$ cat src/rtl/id_stage_pkg.sv
// Shared MIPS decode definitions: opcode/funct codes, ALU and muldiv
// encodings, byte-lane masks and the packed control bundle.
package mips_pkg;

    localparam logic [5:0] OP_SPECIAL = 6'h00;
    localparam logic [5:0] OP_JAL     = 6'h03;
    localparam logic [5:0] OP_BEQ     = 6'h04;
    localparam logic [5:0] OP_BNE     = 6'h05;
    localparam logic [5:0] OP_ADDI    = 6'h08;
    localparam logic [5:0] OP_ADDIU   = 6'h09;
    localparam logic [5:0] OP_SLTI    = 6'h0A;
    localparam logic [5:0] OP_ANDI    = 6'h0C;
    localparam logic [5:0] OP_ORI     = 6'h0D;
    localparam logic [5:0] OP_XORI    = 6'h0E;
    localparam logic [5:0] OP_LUI     = 6'h0F;
    localparam logic [5:0] OP_LB      = 6'h20;
    localparam logic [5:0] OP_LH      = 6'h21;
    localparam logic [5:0] OP_LW      = 6'h23;
    localparam logic [5:0] OP_LBU     = 6'h24;
    localparam logic [5:0] OP_LHU     = 6'h25;
    localparam logic [5:0] OP_SB      = 6'h28;
    localparam logic [5:0] OP_SH      = 6'h29;
    localparam logic [5:0] OP_SW      = 6'h2B;

    localparam logic [5:0] FN_SLL   = 6'h00;
    localparam logic [5:0] FN_SRL   = 6'h02;
    localparam logic [5:0] FN_SRA   = 6'h03;
    localparam logic [5:0] FN_SLLV  = 6'h04;
    localparam logic [5:0] FN_SRLV  = 6'h06;
    localparam logic [5:0] FN_SRAV  = 6'h07;
    localparam logic [5:0] FN_JR    = 6'h08;
    localparam logic [5:0] FN_MFHI  = 6'h10;
    localparam logic [5:0] FN_MFLO  = 6'h12;
    localparam logic [5:0] FN_MULT  = 6'h18;
    localparam logic [5:0] FN_MULTU = 6'h19;
    localparam logic [5:0] FN_DIV   = 6'h1A;
    localparam logic [5:0] FN_DIVU  = 6'h1B;
    localparam logic [5:0] FN_ADD   = 6'h20;
    localparam logic [5:0] FN_ADDU  = 6'h21;
    localparam logic [5:0] FN_SUB   = 6'h22;
    localparam logic [5:0] FN_SUBU  = 6'h23;
    localparam logic [5:0] FN_AND   = 6'h24;
    localparam logic [5:0] FN_OR    = 6'h25;
    localparam logic [5:0] FN_XOR   = 6'h26;
    localparam logic [5:0] FN_NOR   = 6'h27;
    localparam logic [5:0] FN_SLT   = 6'h2A;
    localparam logic [5:0] FN_SLTU  = 6'h2B;

    typedef enum logic [1:0] {
        ALU_ARITH = 2'd0,
        ALU_LOGIC = 2'd1,
        ALU_SHIFT = 2'd2,
        ALU_CMP   = 2'd3
    } alu_type_e;

    localparam logic [1:0] AR_ADD = 2'd0, AR_ADDU = 2'd1, AR_SUB = 2'd2, AR_SUBU = 2'd3;
    localparam logic [1:0] LG_AND = 2'd0, LG_OR = 2'd1, LG_XOR = 2'd2, LG_NOR = 2'd3;
    localparam logic [1:0] SH_SLL = 2'd0, SH_SRL = 2'd1, SH_SRA = 2'd2;
    localparam logic [1:0] CM_SLT = 2'd0, CM_SLTU = 2'd1;

    localparam logic [3:0] BYTE_B = 4'b0001;
    localparam logic [3:0] BYTE_H = 4'b0011;
    localparam logic [3:0] BYTE_W = 4'b1111;

    localparam logic [2:0] MD_NONE  = 3'd0;
    localparam logic [2:0] MD_MULT  = 3'd1;
    localparam logic [2:0] MD_MULTU = 3'd2;
    localparam logic [2:0] MD_DIV   = 3'd3;
    localparam logic [2:0] MD_DIVU  = 3'd4;
    localparam logic [2:0] MD_MFHI  = 3'd5;
    localparam logic [2:0] MD_MFLO  = 3'd6;

    typedef struct packed {
        logic [4:0]  rs;
        logic [4:0]  rt;
        logic [4:0]  dst;
        logic [4:0]  shamt;
        logic [15:0] imm;
        logic        writeReg;
        logic        memToReg;
        logic        writeMem;
        logic        readMem;
        alu_type_e   aluType;
        logic [1:0]  aluOp;
        logic        srcA;
        logic        srcB;
        logic        immSigned;
        logic [3:0]  byteSlct;
        logic        branch;
        logic        jump;
        logic        illegal;
        logic [2:0]  muldivOp;
    } ctrl_t;

endpackage

$ cat src/rtl/id_stage_if.sv
// Fetch-side and execute-side handshake bundle of the decode stage.
// master = surrounding pipeline, slave = id_stage.
interface id_stage_if #(
    parameter int INST_W = 32,
    parameter int PC_W   = 32,
    parameter int REG_AW = 5
);
    logic              in_valid;
    logic              in_ready;
    logic [INST_W-1:0] in_inst;
    logic [PC_W-1:0]   in_pc;
    logic              out_valid;
    logic              out_ready;
    logic [PC_W-1:0]   out_pc;
    logic [REG_AW-1:0] out_rs;
    logic [REG_AW-1:0] out_rt;
    logic [REG_AW-1:0] out_dst;
    logic [4:0]        out_shamt;
    logic [15:0]       out_imm;
    logic              out_write_reg;
    logic              out_mem_to_reg;
    logic              out_write_mem;
    logic              out_read_mem;
    logic [1:0]        out_alu_type;
    logic [1:0]        out_alu_op;
    logic              out_src_a;
    logic              out_src_b;
    logic              out_imm_signed;
    logic [3:0]        out_byte_slct;
    logic              out_branch;
    logic              out_jump;
    logic              out_illegal;
    logic [2:0]        out_muldiv_op;

    modport master (
        output in_valid, in_inst, in_pc, out_ready,
        input  in_ready, out_valid, out_pc, out_rs, out_rt, out_dst, out_shamt,
               out_imm, out_write_reg, out_mem_to_reg, out_write_mem, out_read_mem,
               out_alu_type, out_alu_op, out_src_a, out_src_b, out_imm_signed,
               out_byte_slct, out_branch, out_jump, out_illegal, out_muldiv_op
    );

    modport slave (
        input  in_valid, in_inst, in_pc, out_ready,
        output in_ready, out_valid, out_pc, out_rs, out_rt, out_dst, out_shamt,
               out_imm, out_write_reg, out_mem_to_reg, out_write_mem, out_read_mem,
               out_alu_type, out_alu_op, out_src_a, out_src_b, out_imm_signed,
               out_byte_slct, out_branch, out_jump, out_illegal, out_muldiv_op
    );
endinterface

$ cat src/rtl/id_stage_decode.sv
// Combinational MIPS decoder: instruction word to control bundle plus
// which source registers the instruction actually reads.
// Optional multiply/divide decode enabled by ID_MULDIV_EN.
module inst_decode
    import mips_pkg::*;
(
    input  logic [31:0] inst,
    output ctrl_t       ctrl,
    output logic        rsUsed,
    output logic        rtUsed
);
    logic [5:0] opcode;
    logic [5:0] funct;
    logic       bad;

    assign opcode = inst[31:26];
    assign funct  = inst[5:0];

    // Opcode/funct dispatch; illegal encodings collapse to a harmless bundle.
    always_comb begin
        ctrl   = '0;
        rsUsed = 1'b1;
        rtUsed = 1'b0;
        bad    = 1'b0;
        case (opcode)
            OP_SPECIAL: begin
                rtUsed        = 1'b1;
                ctrl.writeReg = 1'b1;
                ctrl.dst      = inst[15:11];
                case (funct)
                    FN_SLL:  begin ctrl.aluType = ALU_SHIFT; ctrl.aluOp = SH_SLL; ctrl.srcA = 1'b1; rsUsed = 1'b0; end
                    FN_SRL:  begin ctrl.aluType = ALU_SHIFT; ctrl.aluOp = SH_SRL; ctrl.srcA = 1'b1; rsUsed = 1'b0; end
                    FN_SRA:  begin ctrl.aluType = ALU_SHIFT; ctrl.aluOp = SH_SRA; ctrl.srcA = 1'b1; rsUsed = 1'b0; end
                    FN_SLLV: begin ctrl.aluType = ALU_SHIFT; ctrl.aluOp = SH_SLL; end
                    FN_SRLV: begin ctrl.aluType = ALU_SHIFT; ctrl.aluOp = SH_SRL; end
                    FN_SRAV: begin ctrl.aluType = ALU_SHIFT; ctrl.aluOp = SH_SRA; end
                    FN_JR:   begin ctrl.writeReg = 1'b0; ctrl.dst = 5'd0; ctrl.jump = 1'b1; end
                    FN_ADD:  begin ctrl.aluType = ALU_ARITH; ctrl.aluOp = AR_ADD;  end
                    FN_ADDU: begin ctrl.aluType = ALU_ARITH; ctrl.aluOp = AR_ADDU; end
                    FN_SUB:  begin ctrl.aluType = ALU_ARITH; ctrl.aluOp = AR_SUB;  end
                    FN_SUBU: begin ctrl.aluType = ALU_ARITH; ctrl.aluOp = AR_SUBU; end
                    FN_AND:  begin ctrl.aluType = ALU_LOGIC; ctrl.aluOp = LG_AND;  end
                    FN_OR:   begin ctrl.aluType = ALU_LOGIC; ctrl.aluOp = LG_OR;   end
                    FN_XOR:  begin ctrl.aluType = ALU_LOGIC; ctrl.aluOp = LG_XOR;  end
                    FN_NOR:  begin ctrl.aluType = ALU_LOGIC; ctrl.aluOp = LG_NOR;  end
                    FN_SLT:  begin ctrl.aluType = ALU_CMP;   ctrl.aluOp = CM_SLT;  end
                    FN_SLTU: begin ctrl.aluType = ALU_CMP;   ctrl.aluOp = CM_SLTU; end
`ifdef ID_MULDIV_EN
                    FN_MULT:  begin ctrl.writeReg = 1'b0; ctrl.dst = 5'd0; ctrl.muldivOp = MD_MULT;  end
                    FN_MULTU: begin ctrl.writeReg = 1'b0; ctrl.dst = 5'd0; ctrl.muldivOp = MD_MULTU; end
                    FN_DIV:   begin ctrl.writeReg = 1'b0; ctrl.dst = 5'd0; ctrl.muldivOp = MD_DIV;   end
                    FN_DIVU:  begin ctrl.writeReg = 1'b0; ctrl.dst = 5'd0; ctrl.muldivOp = MD_DIVU;  end
                    FN_MFHI:  begin ctrl.muldivOp = MD_MFHI; rsUsed = 1'b0; end
                    FN_MFLO:  begin ctrl.muldivOp = MD_MFLO; rsUsed = 1'b0; end
`endif
                    default: bad = 1'b1;
                endcase
            end
            OP_JAL: begin
                ctrl.jump = 1'b1; ctrl.writeReg = 1'b1; ctrl.dst = 5'd31; rsUsed = 1'b0;
            end
            OP_BEQ, OP_BNE: begin
                ctrl.branch = 1'b1; ctrl.immSigned = 1'b1; rtUsed = 1'b1;
                ctrl.aluType = ALU_ARITH; ctrl.aluOp = AR_SUBU;
            end
            OP_ADDI, OP_ADDIU, OP_SLTI, OP_ANDI, OP_ORI, OP_XORI, OP_LUI: begin
                ctrl.writeReg = 1'b1; ctrl.dst = inst[20:16]; ctrl.srcB = 1'b1;
                case (opcode)
                    OP_ADDI:  begin ctrl.aluType = ALU_ARITH; ctrl.aluOp = AR_ADD;  ctrl.immSigned = 1'b1; end
                    OP_ADDIU: begin ctrl.aluType = ALU_ARITH; ctrl.aluOp = AR_ADDU; ctrl.immSigned = 1'b1; end
                    OP_SLTI:  begin ctrl.aluType = ALU_CMP;   ctrl.aluOp = CM_SLT;  ctrl.immSigned = 1'b1; end
                    OP_ANDI:  begin ctrl.aluType = ALU_LOGIC; ctrl.aluOp = LG_AND; end
                    OP_ORI:   begin ctrl.aluType = ALU_LOGIC; ctrl.aluOp = LG_OR;  end
                    OP_XORI:  begin ctrl.aluType = ALU_LOGIC; ctrl.aluOp = LG_XOR; end
                    default:  begin ctrl.aluType = ALU_LOGIC; ctrl.aluOp = LG_OR; rsUsed = 1'b0; end
                endcase
            end
            OP_LB, OP_LH, OP_LW, OP_LBU, OP_LHU: begin
                ctrl.readMem = 1'b1; ctrl.memToReg = 1'b1; ctrl.writeReg = 1'b1;
                ctrl.dst = inst[20:16]; ctrl.srcB = 1'b1;
                ctrl.immSigned = (opcode == OP_LB) || (opcode == OP_LH) || (opcode == OP_LW);
                ctrl.byteSlct  = (opcode == OP_LW) ? BYTE_W :
                                 ((opcode == OP_LH) || (opcode == OP_LHU)) ? BYTE_H : BYTE_B;
            end
            OP_SB, OP_SH, OP_SW: begin
                ctrl.writeMem = 1'b1; ctrl.srcB = 1'b1; ctrl.immSigned = 1'b1; rtUsed = 1'b1;
                ctrl.byteSlct = (opcode == OP_SW) ? BYTE_W : (opcode == OP_SH) ? BYTE_H : BYTE_B;
            end
            default: bad = 1'b1;
        endcase
        if (bad) begin
            ctrl        = '0;
            ctrl.illegal = 1'b1;
            rsUsed      = 1'b0;
            rtUsed      = 1'b0;
        end
        // Writes to $0 are architecturally discarded, so never request them.
        if (ctrl.dst == 5'd0) ctrl.writeReg = 1'b0;
        ctrl.rs    = inst[25:21];
        ctrl.rt    = inst[20:16];
        ctrl.shamt = inst[10:6];
        ctrl.imm   = inst[15:0];
    end
endmodule

$ cat src/rtl/id_stage.sv
// Registered, stallable MIPS decode stage with valid/ready on both sides,
// one-cycle load-use interlock and flush. Optional muldiv decode: ID_MULDIV_EN.
module id_stage
    import mips_pkg::*;
#(
    parameter int INST_W = 32,
    parameter int PC_W   = 32,
    parameter int REG_AW = 5
) (
    input  logic       clk,
    input  logic       rst,
    input  logic       flush,
    id_stage_if.slave  bus
);
    ctrl_t           dec;
    logic            rsUsed;
    logic            rtUsed;
    ctrl_t           ctrlP1;
    logic [PC_W-1:0] pcP1;
    logic            vldP1;
    logic            ldPend;
    logic [4:0]      ldDst;
    logic            adv;
    logic            hazard;
    logic            accept;

    inst_decode uDecode (
        .inst   (bus.in_inst[31:0]),
        .ctrl   (dec),
        .rsUsed (rsUsed),
        .rtUsed (rtUsed)
    );

    // Handshake and load-use detection against the instruction being offered.
    always_comb begin
        adv    = !vldP1 || bus.out_ready;
        hazard = ldPend && (ldDst != 5'd0) &&
                 ((rsUsed && (ldDst == dec.rs)) || (rtUsed && (ldDst == dec.rt)));
        accept = bus.in_valid && adv && !hazard && !flush;
    end

    assign bus.in_ready = adv && !hazard && !flush;

    // ---- stage boundary: decode -> output register ----
    // Output register and pending-load tracker; flush outranks every update.
    always_ff @(posedge clk) begin
        if (rst) begin
            vldP1  <= 1'b0;
            ctrlP1 <= '0;
            pcP1   <= '0;
            ldPend <= 1'b0;
            ldDst  <= '0;
        end else if (flush) begin
            vldP1  <= 1'b0;
            ldPend <= 1'b0;
        end else begin
            if (adv) vldP1 <= accept;
            if (accept) begin
                ctrlP1 <= dec;
                pcP1   <= bus.in_pc;
            end
            if (accept && dec.readMem) begin
                ldPend <= 1'b1;
                ldDst  <= dec.dst;
            end else if (bus.out_ready) begin
                ldPend <= 1'b0;
            end
        end
    end

    assign bus.out_valid      = vldP1;
    assign bus.out_pc         = pcP1;
    assign bus.out_rs         = REG_AW'(ctrlP1.rs);
    assign bus.out_rt         = REG_AW'(ctrlP1.rt);
    assign bus.out_dst        = REG_AW'(ctrlP1.dst);
    assign bus.out_shamt      = ctrlP1.shamt;
    assign bus.out_imm        = ctrlP1.imm;
    assign bus.out_write_reg  = ctrlP1.writeReg;
    assign bus.out_mem_to_reg = ctrlP1.memToReg;
    assign bus.out_write_mem  = ctrlP1.writeMem;
    assign bus.out_read_mem   = ctrlP1.readMem;
    assign bus.out_alu_type   = ctrlP1.aluType;
    assign bus.out_alu_op     = ctrlP1.aluOp;
    assign bus.out_src_a      = ctrlP1.srcA;
    assign bus.out_src_b      = ctrlP1.srcB;
    assign bus.out_imm_signed = ctrlP1.immSigned;
    assign bus.out_byte_slct  = ctrlP1.byteSlct;
    assign bus.out_branch     = ctrlP1.branch;
    assign bus.out_jump       = ctrlP1.jump;
    assign bus.out_illegal    = ctrlP1.illegal;
    // The decoder only produces nonzero muldiv ops when ID_MULDIV_EN is defined.
    assign bus.out_muldiv_op  = ctrlP1.muldivOp;
endmodule

$ cat src/flat_wrapper.sv
// flat-port wrapper written by rule: the top's interface ports become plain ports
module id_stage_flat import mips_pkg::*;
#(
    parameter int INST_W = 32,
    parameter int PC_W   = 32,
    parameter int REG_AW = 5
)
  (clk, rst, flush, bus_in_valid, bus_in_inst, bus_in_pc, bus_out_ready, bus_in_ready, bus_out_valid, bus_out_pc, bus_out_rs, bus_out_rt, bus_out_dst, bus_out_shamt, bus_out_imm, bus_out_write_reg, bus_out_mem_to_reg, bus_out_write_mem, bus_out_read_mem, bus_out_alu_type, bus_out_alu_op, bus_out_src_a, bus_out_src_b, bus_out_imm_signed, bus_out_byte_slct, bus_out_branch, bus_out_jump, bus_out_illegal, bus_out_muldiv_op);
  id_stage_if #(.INST_W(INST_W), .PC_W(PC_W), .REG_AW(REG_AW)) bus_i ();
  input  logic clk;
  input  logic rst;
  input  logic flush;
  input wire logic [$bits(bus_i.in_valid)-1:0] bus_in_valid;
  input wire logic [$bits(bus_i.in_inst)-1:0] bus_in_inst;
  input wire logic [$bits(bus_i.in_pc)-1:0] bus_in_pc;
  input wire logic [$bits(bus_i.out_ready)-1:0] bus_out_ready;
  output wire logic [$bits(bus_i.in_ready)-1:0] bus_in_ready;
  output wire logic [$bits(bus_i.out_valid)-1:0] bus_out_valid;
  output wire logic [$bits(bus_i.out_pc)-1:0] bus_out_pc;
  output wire logic [$bits(bus_i.out_rs)-1:0] bus_out_rs;
  output wire logic [$bits(bus_i.out_rt)-1:0] bus_out_rt;
  output wire logic [$bits(bus_i.out_dst)-1:0] bus_out_dst;
  output wire logic [$bits(bus_i.out_shamt)-1:0] bus_out_shamt;
  output wire logic [$bits(bus_i.out_imm)-1:0] bus_out_imm;
  output wire logic [$bits(bus_i.out_write_reg)-1:0] bus_out_write_reg;
  output wire logic [$bits(bus_i.out_mem_to_reg)-1:0] bus_out_mem_to_reg;
  output wire logic [$bits(bus_i.out_write_mem)-1:0] bus_out_write_mem;
  output wire logic [$bits(bus_i.out_read_mem)-1:0] bus_out_read_mem;
  output wire logic [$bits(bus_i.out_alu_type)-1:0] bus_out_alu_type;
  output wire logic [$bits(bus_i.out_alu_op)-1:0] bus_out_alu_op;
  output wire logic [$bits(bus_i.out_src_a)-1:0] bus_out_src_a;
  output wire logic [$bits(bus_i.out_src_b)-1:0] bus_out_src_b;
  output wire logic [$bits(bus_i.out_imm_signed)-1:0] bus_out_imm_signed;
  output wire logic [$bits(bus_i.out_byte_slct)-1:0] bus_out_byte_slct;
  output wire logic [$bits(bus_i.out_branch)-1:0] bus_out_branch;
  output wire logic [$bits(bus_i.out_jump)-1:0] bus_out_jump;
  output wire logic [$bits(bus_i.out_illegal)-1:0] bus_out_illegal;
  output wire logic [$bits(bus_i.out_muldiv_op)-1:0] bus_out_muldiv_op;
  assign bus_i.in_valid = bus_in_valid;
  assign bus_i.in_inst = bus_in_inst;
  assign bus_i.in_pc = bus_in_pc;
  assign bus_i.out_ready = bus_out_ready;
  assign bus_in_ready = bus_i.in_ready;
  assign bus_out_valid = bus_i.out_valid;
  assign bus_out_pc = bus_i.out_pc;
  assign bus_out_rs = bus_i.out_rs;
  assign bus_out_rt = bus_i.out_rt;
  assign bus_out_dst = bus_i.out_dst;
  assign bus_out_shamt = bus_i.out_shamt;
  assign bus_out_imm = bus_i.out_imm;
  assign bus_out_write_reg = bus_i.out_write_reg;
  assign bus_out_mem_to_reg = bus_i.out_mem_to_reg;
  assign bus_out_write_mem = bus_i.out_write_mem;
  assign bus_out_read_mem = bus_i.out_read_mem;
  assign bus_out_alu_type = bus_i.out_alu_type;
  assign bus_out_alu_op = bus_i.out_alu_op;
  assign bus_out_src_a = bus_i.out_src_a;
  assign bus_out_src_b = bus_i.out_src_b;
  assign bus_out_imm_signed = bus_i.out_imm_signed;
  assign bus_out_byte_slct = bus_i.out_byte_slct;
  assign bus_out_branch = bus_i.out_branch;
  assign bus_out_jump = bus_i.out_jump;
  assign bus_out_illegal = bus_i.out_illegal;
  assign bus_out_muldiv_op = bus_i.out_muldiv_op;
  id_stage #(.INST_W(INST_W), .PC_W(PC_W), .REG_AW(REG_AW)) u_core (.clk(clk), .rst(rst), .flush(flush), .bus(bus_i));
endmodule
$ cat config.mk
export PLATFORM = asap7
export DESIGN_NAME = id_stage_flat
export DESIGN_NICKNAME = d
export VERILOG_FILES = /design/src/rtl/id_stage_pkg.sv /design/src/rtl/id_stage_if.sv /design/src/rtl/id_stage_decode.sv /design/src/rtl/id_stage.sv /design/src/flat_wrapper.sv
export SDC_FILE = /design/constraint.sdc
export NUM_CORES = 1
export LEC_CHECK = 0
export BUFFER_PORTS_ARGS = -buffer_cell BUFx4_ASAP7_75t_R
export CAP_MARGIN = 20
export CORE_MARGIN = 0.5
export CORE_UTILIZATION = 40
export CORNER = TC
export CTS_CLUSTER_DIAMETER = 10
export CTS_CLUSTER_SIZE = 28
export DETAILED_ROUTE_END_ITERATION = 8
export MAX_ROUTING_LAYER = M5
export PLACE_DENSITY = 0.68
export SLEW_MARGIN = 40
export SYNTH_ARGS = -nofsm -noshare
export SYNTH_HDL_FRONTEND = slang
export SYNTH_SLANG_ARGS = --single-unit
export TNS_END_PERCENT = 50
$ cat constraint.sdc
# times in ps, capacitances in fF
create_clock -name clk -period 793 [get_ports clk]
set_input_delay 79.3 -clock clk [delete_from_list [all_inputs] [get_ports clk]]
set_output_delay 79.3 -clock clk [all_outputs]
set_load 5 [all_outputs]
==> out/metrics.cfg, run 1 <==
[logic_synthesis]
ys_ff_latch=86
synth_warnings=1
syn_inst=523
synth_largest_area_cell=DFFHQNx1
synth_cell_types=29
syn-mean-instance-area_um2=0.124
ys_top_cells_by_area=DFFHQNx1, OA211x2, OR3x1, INVx1, BUFx2
synthArstFlopShare_pct=0
synthesis.area_um2=64.8
synth_top_area_share_pct=38.7
synth-seq-area-share_pct=38.7
ys.flop_type=DFFHQNx1

[grt]
overflow=0
grt_usage_pct=12.6
grt_pass1_vias=4869
grt_max_degree=63
grt_pass1_wl_mm=2.38

[sta]
max_slew_margin_pct=58.4
skew_ps=4.45
setup_tns_ps=0
final-max-slew-violation-count=0
fin_crit_ps=517
rsz0062_at_grt=false
whs_ps=46.8
tightest_slew_ps=133
hold_viol=0
period_share_pct=65.2
setup_violations=0
fmax_ghz=1.93

[critical_path]
slowest_delay_ps=76
critPathKind=in2out
crit_chain=BUFx4 -> OR4x1 -> OR3x1 -> NOR2x2 -> AOI221x1 -> OA211x2 -> OR3x1 -> INVx1 -> BUFx4
cpMaxStageDelayCell=OA211x2
timing.critical_path.fanout_max=17
cp_data_required_time_ps=714
startpoint_type=primary input
cp-end-kind=primary output
worst_ep_arrival_time_ps=438

[clock_network]
clockBufferDepth=2
postCtsHoldBufs=0
cts_sinks=86
cts_resized=0
clkTransAtPathRegs_ps=27
cts.htree.levels=3
clockRootBuffer=BUFx4
cts_tree=built
postCtsSetupBuffers=0
cts_buffers=9
clkLatencyLatePin_ps=66

[detailed_routing]
wl_per_cell_um=2.01
drc=0
drtIter0Drc=145
dr_total_vias=5148
m4_length_um=131
wl_m3_um=701
via_per_inst=6.93
wl_m2_um=596
routed_wl_mm=1.49
drt_first_pass_iters=4
drtAntennaViolNets=0

[status]
outcome=complete, no violations

[placed_design]
io_buffer_count=156
hpwl_mm=1.09
gp_congestion=0.609

[job]
maxCapViolations=0

[floorplanning]
fp.dieH_um=13.7
io_pins=160
initial_core_util_pct=41.3
core_um2=157
rows=46
die_area_um2=188
die_x_um=13.7

[power]
p_per_area_nw_per_um2=3740
ir_drop_uv=1200
power.leakage_nw=79.5

[layout]
nets=715
area_growth_pct=27.7
fillCellCount=871
antenna_cells=0
layout-drive-gt1-share_pct=45.6
largest_register_ffs=32
final_common_cell=BUFx4
final_cell_mix=BUFx4, INVx1, DFFHQNx1

[hold_path]
hold_class=in2reg

-- synthesized netlist by cell type (4+ instances only) --
library cell	instances
AO21x1	8
BUFx3	4
OA211x2	71
AO221x1	5
AOI211x1	14
OA21x2	22
INVx1	100
OR2x2	5
OR3x1	70
NOR2x1	10
DFFHQNx1	86
OAI21x1	7
NAND2x1	13
BUFx2	45
AND3x1	4
OR5x1	4
OR4x1	13
AND4x1	8
AND5x1	4
XOR2x2	11
-- layout make-up --
| cell class | count | area (µm²) | area share [%] |
|---|---|---|---|
| tie cells | 3 | 0.131 | 0.159 |
| inverters | 100 | 4.37 | 5.29 |
| clock inverters | 4 | 0.598 | 0.723 |
| clock buffers | 12 | 1.68 | 2.03 |
| well taps | 92 | 2.68 | 3.24 |
| repair buffers | 164 | 17.5 | 21.2 |
| multi-input cells | 282 | 30.7 | 37.1 |
| flip-flops and latches | 86 | 25.1 | 30.3 |
-- per-stage QoR --
stage	cell area (µm²)	setup WS, ps	power [mW]	utilization [%]	std cells
after floorplan	64.9	268	0.196	-	525
after global placement	79.3	236	0.222	50.5	723
after detailed placement	80.4	248	0.224	51.3	727
after CTS	82.7	277	0.311	52.7	743
after global routing	82.7	264	0.317	52.7	743
final	82.7	276	0.309	52.7	743
-- per-layer routing --
layer / vias up / GRT usage (%) / part of all wire [%]
M6: 0 / - / 0
M1: 2031 / - / -
M4: 79 / 3.71 / 8.8
M5: 0 / 3.08 / 4.2
M2: 2698 / 22.3 / 40
M3: 340 / 18.4 / 47
M7: - / - / 0
-- worst paths after layout --
path | endpoint | startpoint | slack [ps] | cells after the start
worst max-delay path | bus_in_ready | bus_in_inst[29] | 276 | 9
worst min-delay path | u_core.ldPend | bus_out_ready | 47 | 3
worst max register to register | u_core.bus.out_pc[23] | u_core.ldDst[4] | 412 | 7
worst min register to register | u_core.bus.out_alu_type[0] | u_core.bus.out_alu_type[0] | 68 | 2
-- power breakdown --
part           switching [mW]  internal [mW]  leakage, nW
registers             0.00252          0.137         19.3
clock network          0.0475         0.0436         2.71
logic                  0.0405         0.0381         57.5
total                  0.0905          0.219         79.5
-- worst max-delay path, delay by kind of cell --
kind / cells / cell delay (ps)
buffers and inverters: 3 / 73
and+or+nand+nor: 4 / 143
AOI/OAI and AO/OA: 2 / 138
-- cells by family after synthesis --
family	synth area share, %
AND/OR/NAND/NOR	19.6
XOR/XNOR	3.22
buffers and inverters	13.8
AO/OA/AOI/OAI	24.5
other	0.0675
flip-flops	38.7
Note: power is estimated with default switching activity, not from simulation.
==> inputs of run 2 (changes only) <==
--- a/config.mk
+++ b/config.mk
@@ -14,7 +14,7 @@
 export CTS_CLUSTER_SIZE = 28
 export DETAILED_ROUTE_END_ITERATION = 8
 export MAX_ROUTING_LAYER = M5
-export PLACE_DENSITY = 0.68
+export PLACE_DENSITY = 0.7
 export SLEW_MARGIN = 40
 export SYNTH_ARGS = -nofsm -noshare
 export SYNTH_HDL_FRONTEND = slang
==> constraint.sdc (replaced) <==
# times in ps, capacitances in fF
create_clock -name clk -period 450 [get_ports clk]
set_input_delay 45 -clock clk [delete_from_list [all_inputs] [get_ports clk]]
set_output_delay 45 -clock clk [all_outputs]
set_load 5 [all_outputs]
==> run 2 against run 1 <==
Die area did not move. Design area fell by 0.93%. Cell count rose by 0.13%. Non-clock buffer count rose by 3. Critical path depth did not move. Core utilization fell by 0.49 points. Register-to-register slack got worse by 330 ps. Sequential power rose by 77%. Critical path type unchanged. Critical endpoint unchanged.
==> out/metrics.cfg, run 2 (synthesized netlist as in run 1, its figures left out) <==
[detailed_routing]
wl_m2_um=613
drtIter0Drc=161
via_per_inst=7.11
wl_per_cell_um=2.02
drt_first_pass_iters=4
dr_total_vias=5292
m4_length_um=143
drc=0
routed_wl_mm=1.50
wl_m3_um=683
drtAntennaViolNets=0

[critical_path]
critPathBufInv=3
critPathKind=in2out
reg2reg_from=u_core.ldDst[4]
rrSetupSlack_ps=82
r2r-end=u_core.bus.out_imm[3]
cp-end-kind=primary output
cpMaxStageDelayCell=OA211x2
worst_ep_arrival_time_ps=363
startpoint_type=primary input
critical-path-top-delay-family=simple AND/OR/NAND/NOR gates
slowest_delay_ps=68
cp_data_required_time_ps=405
timing.critical_path.fanout_max=17
reg2reg_depth=7
crit_chain=BUFx4 -> OR4x1 -> OR3x1 -> NOR2x2 -> AOI221x1 -> OA211x2 -> OR3x1 -> INVx2 -> BUFx4

[power]
p_per_area_nw_per_um2=6340
power_uw=519
power.leakage_nw=77.8
ir_drop_uv=1470

[layout]
largest_register_ffs=32
final_cell_area_um2=81.9
layout-drive-gt1-share_pct=46.0
nets=718
final_common_cell=BUFx4
antenna_cells=0
final_cell_mix=BUFx4, INVx1, DFFHQNx1
area_growth_pct=26.5
fin_util_pct=52.2

[grt]
grt_pass1_vias=4932
overflow=0
grt_pass1_wl_mm=2.41
grt_usage_pct=12.7
grt_max_degree=66

[clock_network]
clkTransAtPathRegs_ps=24
cts_tree=built
cts_sinks=86
clockBufferDepth=2
cts_resized=0
clkLatencyLatePin_ps=63
cts_buffers=9
postCtsHoldBufs=0
postCtsSetupBuffers=0
clockRootBuffer=BUFx4
cts.htree.levels=3

[placed_design]
placed_area_um2=79.9
hpwl_mm=1.10
gp_congestion=0.590
io_buffer_count=156

[sta]
setup_violations=0
hold_viol=0
final-max-slew-violation-count=0
setup_tns_ps=0
rsz0062_at_grt=false
max_slew_margin_pct=68.2
period_share_pct=90.7
fmax_ghz=2.45
whs_ps=15.5
skew_ps=3.59
fin_crit_ps=408
tightest_slew_ps=102

[floorplanning]
die_x_um=13.7
die_area_um2=188
rows=46
core_um2=157
fp.dieH_um=13.7
io_pins=160
initial_core_util_pct=41.3

[hold_path]
hp-start=flush
hold_class=in2reg
min_to=u_core.bus.out_valid
whs_path_depth=3

[job]
maxCapViolations=0

[status]
outcome=complete, no violations

## run 2: area by class of cell
cell class	count	area [µm²]
clock buffers	14	1.59
flip-flops and latches	86	25.1
multi-input cells	282	30.7
fillers	826	75.0
well taps	92	2.68
inverters	100	4.40
tie cells	3	0.131
repair buffers	167	17.4
## run 2: worst max-delay path by stage
| stage | slack (ps) | to | cells past startpoint | from |
|---|---|---|---|---|
| floorplan | 3 | bus_in_ready | 11 | bus_in_inst[29] |
| global placement | 43 | u_core.bus.out_pc[30] | 9 | bus_in_inst[29] |
| detailed placement | 37 | u_core.bus.out_pc[23] | 9 | bus_in_inst[29] |
| CTS | 41 | bus_in_ready | 7 | u_core.ldDst[4] |
| global route | 32 | bus_in_ready | 7 | u_core.ldDst[0] |
| finish | 42 | bus_in_ready | 9 | bus_in_inst[29] |
## run 2: worst register-to-register path: cells and delay by family, from the launching register on
family	cells	stage delay, ps
compound gates	3	154
simple gates	2	68
buf+inv	1	32
xor+xnor	1	42
flops	1	68
## run 2: per-stage QoR
stage	setup WS, ps	cells
floorplan	2.57	525
global route	32.0	744
global placement	42.5	728
finish	41.7	744
CTS	41.2	742
detailed placement	37.1	728
## run 2: report_power, final
part           internal (mW)  switching (mW)
sequential             0.242         0.00440
clock                 0.0630          0.0712
combinational         0.0674          0.0716
## run 2: metal layers
| layer | up-vias | part of all wire [%] | track usage, % |
|---|---|---|---|
| M1 | 2035 | - | - |
| M3 | 347 | 45 | 18.0 |
| M5 | 0 | 4.2 | 3.69 |
| M4 | 85 | 9.5 | 2.77 |
| M2 | 2825 | 41 | 23.4 |
| M6 | 0 | 0 | - |
| M7 | - | 0 | - |
==> inputs of run 3 (changes only) <==
--- a/config.mk
+++ b/config.mk
@@ -8,13 +8,13 @@
 export BUFFER_PORTS_ARGS = -buffer_cell BUFx4_ASAP7_75t_R
 export CAP_MARGIN = 20
 export CORE_MARGIN = 0.5
-export CORE_UTILIZATION = 40
+export CORE_UTILIZATION = 48
 export CORNER = TC
 export CTS_CLUSTER_DIAMETER = 10
 export CTS_CLUSTER_SIZE = 28
 export DETAILED_ROUTE_END_ITERATION = 8
 export MAX_ROUTING_LAYER = M5
-export PLACE_DENSITY = 0.7
+export PLACE_DENSITY = 0.81
 export SLEW_MARGIN = 40
 export SYNTH_ARGS = -nofsm -noshare
 export SYNTH_HDL_FRONTEND = slang
==> run 3 against run 2 <==
Clock power grew 17%. Die area is 16% lower. Maximum frequency decreased by 1.3%. Critical endpoint unchanged. Largest cell class unchanged.
==> out/metrics.cfg, run 3 (synthesized netlist as in run 1, its figures left out) <==
[status]
outcome=complete, no violations

[clock_network]
cts_resized=0
cts_sinks=86
clockRootBuffer=BUFx4
clkTransAtPathRegs_ps=25
cts_buffers=9
postCtsSetupBuffers=0
cts.htree.levels=3
clkLatencyLatePin_ps=63
cts_tree=built
postCtsHoldBufs=0
clockBufferDepth=2

[detailed_routing]
drtIter0Drc=101
routed_wl_mm=1.43
via_per_inst=7.21
drc=0
dr_total_vias=5317
drtAntennaViolNets=0
drt_first_pass_iters=4
wl_per_cell_um=1.93

[layout]
fin_util_pct=62.4
final_cell_mix=BUFx4, INVx1, DFFHQNx1
layout-drive-gt1-share_pct=45.9
final_common_cell=BUFx4
antenna_cells=0
nets=718
largest_register_ffs=32
area_growth_pct=26.2
layout.cells.non_filler=737

[placed_design]
dp_cells=722
dp_slack_ps=34.2
hpwl_mm=1.06
gp_congestion=0.602
io_buffer_count=156

[grt]
overflow=0
grt_pass1_vias=4929
grt_pass1_wl_mm=2.33
grt_max_degree=60
grt_usage_pct=14.4

[critical_path]
startpoint_type=primary input
critPathKind=in2out
worst_ep_arrival_time_ps=369
cp_data_required_time_ps=405
reg2reg_depth=7
timing.critical_path.fanout_max=17
cp-end-kind=primary output

[power]
power_uw=541
power.leakage_nw=77.8
ir_drop_uv=2130
p_per_area_nw_per_um2=6620

[sta]
fin_crit_ps=414
period_share_pct=91.9
setup_ws_ps=36.4
final-max-slew-violation-count=0
setup_tns_ps=0
setup_violations=0
tightest_slew_ps=97.4
fmax_ghz=2.42
max_slew_margin_pct=69.6
skew_ps=3.90
rsz0062_at_grt=false
hold_viol=0

[job]
maxCapViolations=0

[floorplanning]
initial_core_util_pct=49.4
io_pins=160
core_um2=131
die_x_um=12.6
rows=42
die_area_um2=159
fp.dieH_um=12.6

[hold_path]
hold_class=in2reg
whs_path_depth=3

[run 3: final cells by class]
| class | count | area (µm²) |
|---|---|---|
| Clock buffer | 14 | 1.95 |
| Clock inverter | 1 | 0.0729 |
| Fill cell | 714 | 49.3 |
| Inverter | 100 | 4.39 |
| Multi-Input combinational cell | 282 | 30.7 |
| Sequential cell | 86 | 25.1 |
| Tap cell | 84 | 2.45 |
| Tie cell | 3 | 0.131 |
| Timing Repair Buffer | 167 | 17.0 |
[run 3: worst paths after layout]
path,startpoint,endpoint,slack (ps)
worst min-delay path,flush,u_core.bus.out_valid,16
worst max register to register,u_core.ldDst[4],u_core.bus.out_pc[10],78
worst max-delay path,bus_in_inst[29],bus_in_ready,36
worst min register to register,u_core.bus.out_byte_slct[2],u_core.bus.out_byte_slct[2],67
[run 3: critical path, stage by stage]
cell	delay, ps
BUFx4	35
OR4x1	48
OR3x1	41
NOR2x2	20
AOI221x1	23
OA211x2	70
OR3x1	43
INVx2	9
BUFx4	28
[run 3: power breakdown]
part	internal [mW]	total [mW]	switching, mW
clock	0.0837	0.157	0.0736
combinational	0.0666	0.138	0.0714
sequential	0.241	0.246	0.00444
total	0.392	0.541	0.149
[run 3: per-stage QoR]
stage | instance area, µm² | hold slack, ps
after detailed placement | 79.7 | 68.0
after CTS | 81.8 | 13.5
after floorplan | 64.9 | 59.7
final | 81.8 | 15.7
after global placement | 79.7 | 67.4
after global routing | 81.8 | 11.3
[run 3: metal layers]
layer / GRT usage [%] / vias to the layer above / part of all wire [%] / routed length (µm)
M4: 2.53 / 84 / 9.4 / 134
M6: - / 0 / 0 / 0
M5: 3.67 / 0 / 3.7 / 53
M2: 26.4 / 2816 / 38 / 548
M7: - / - / 0 / 0
M3: 21.6 / 381 / 48 / 690
M1: - / 2036 / - / -
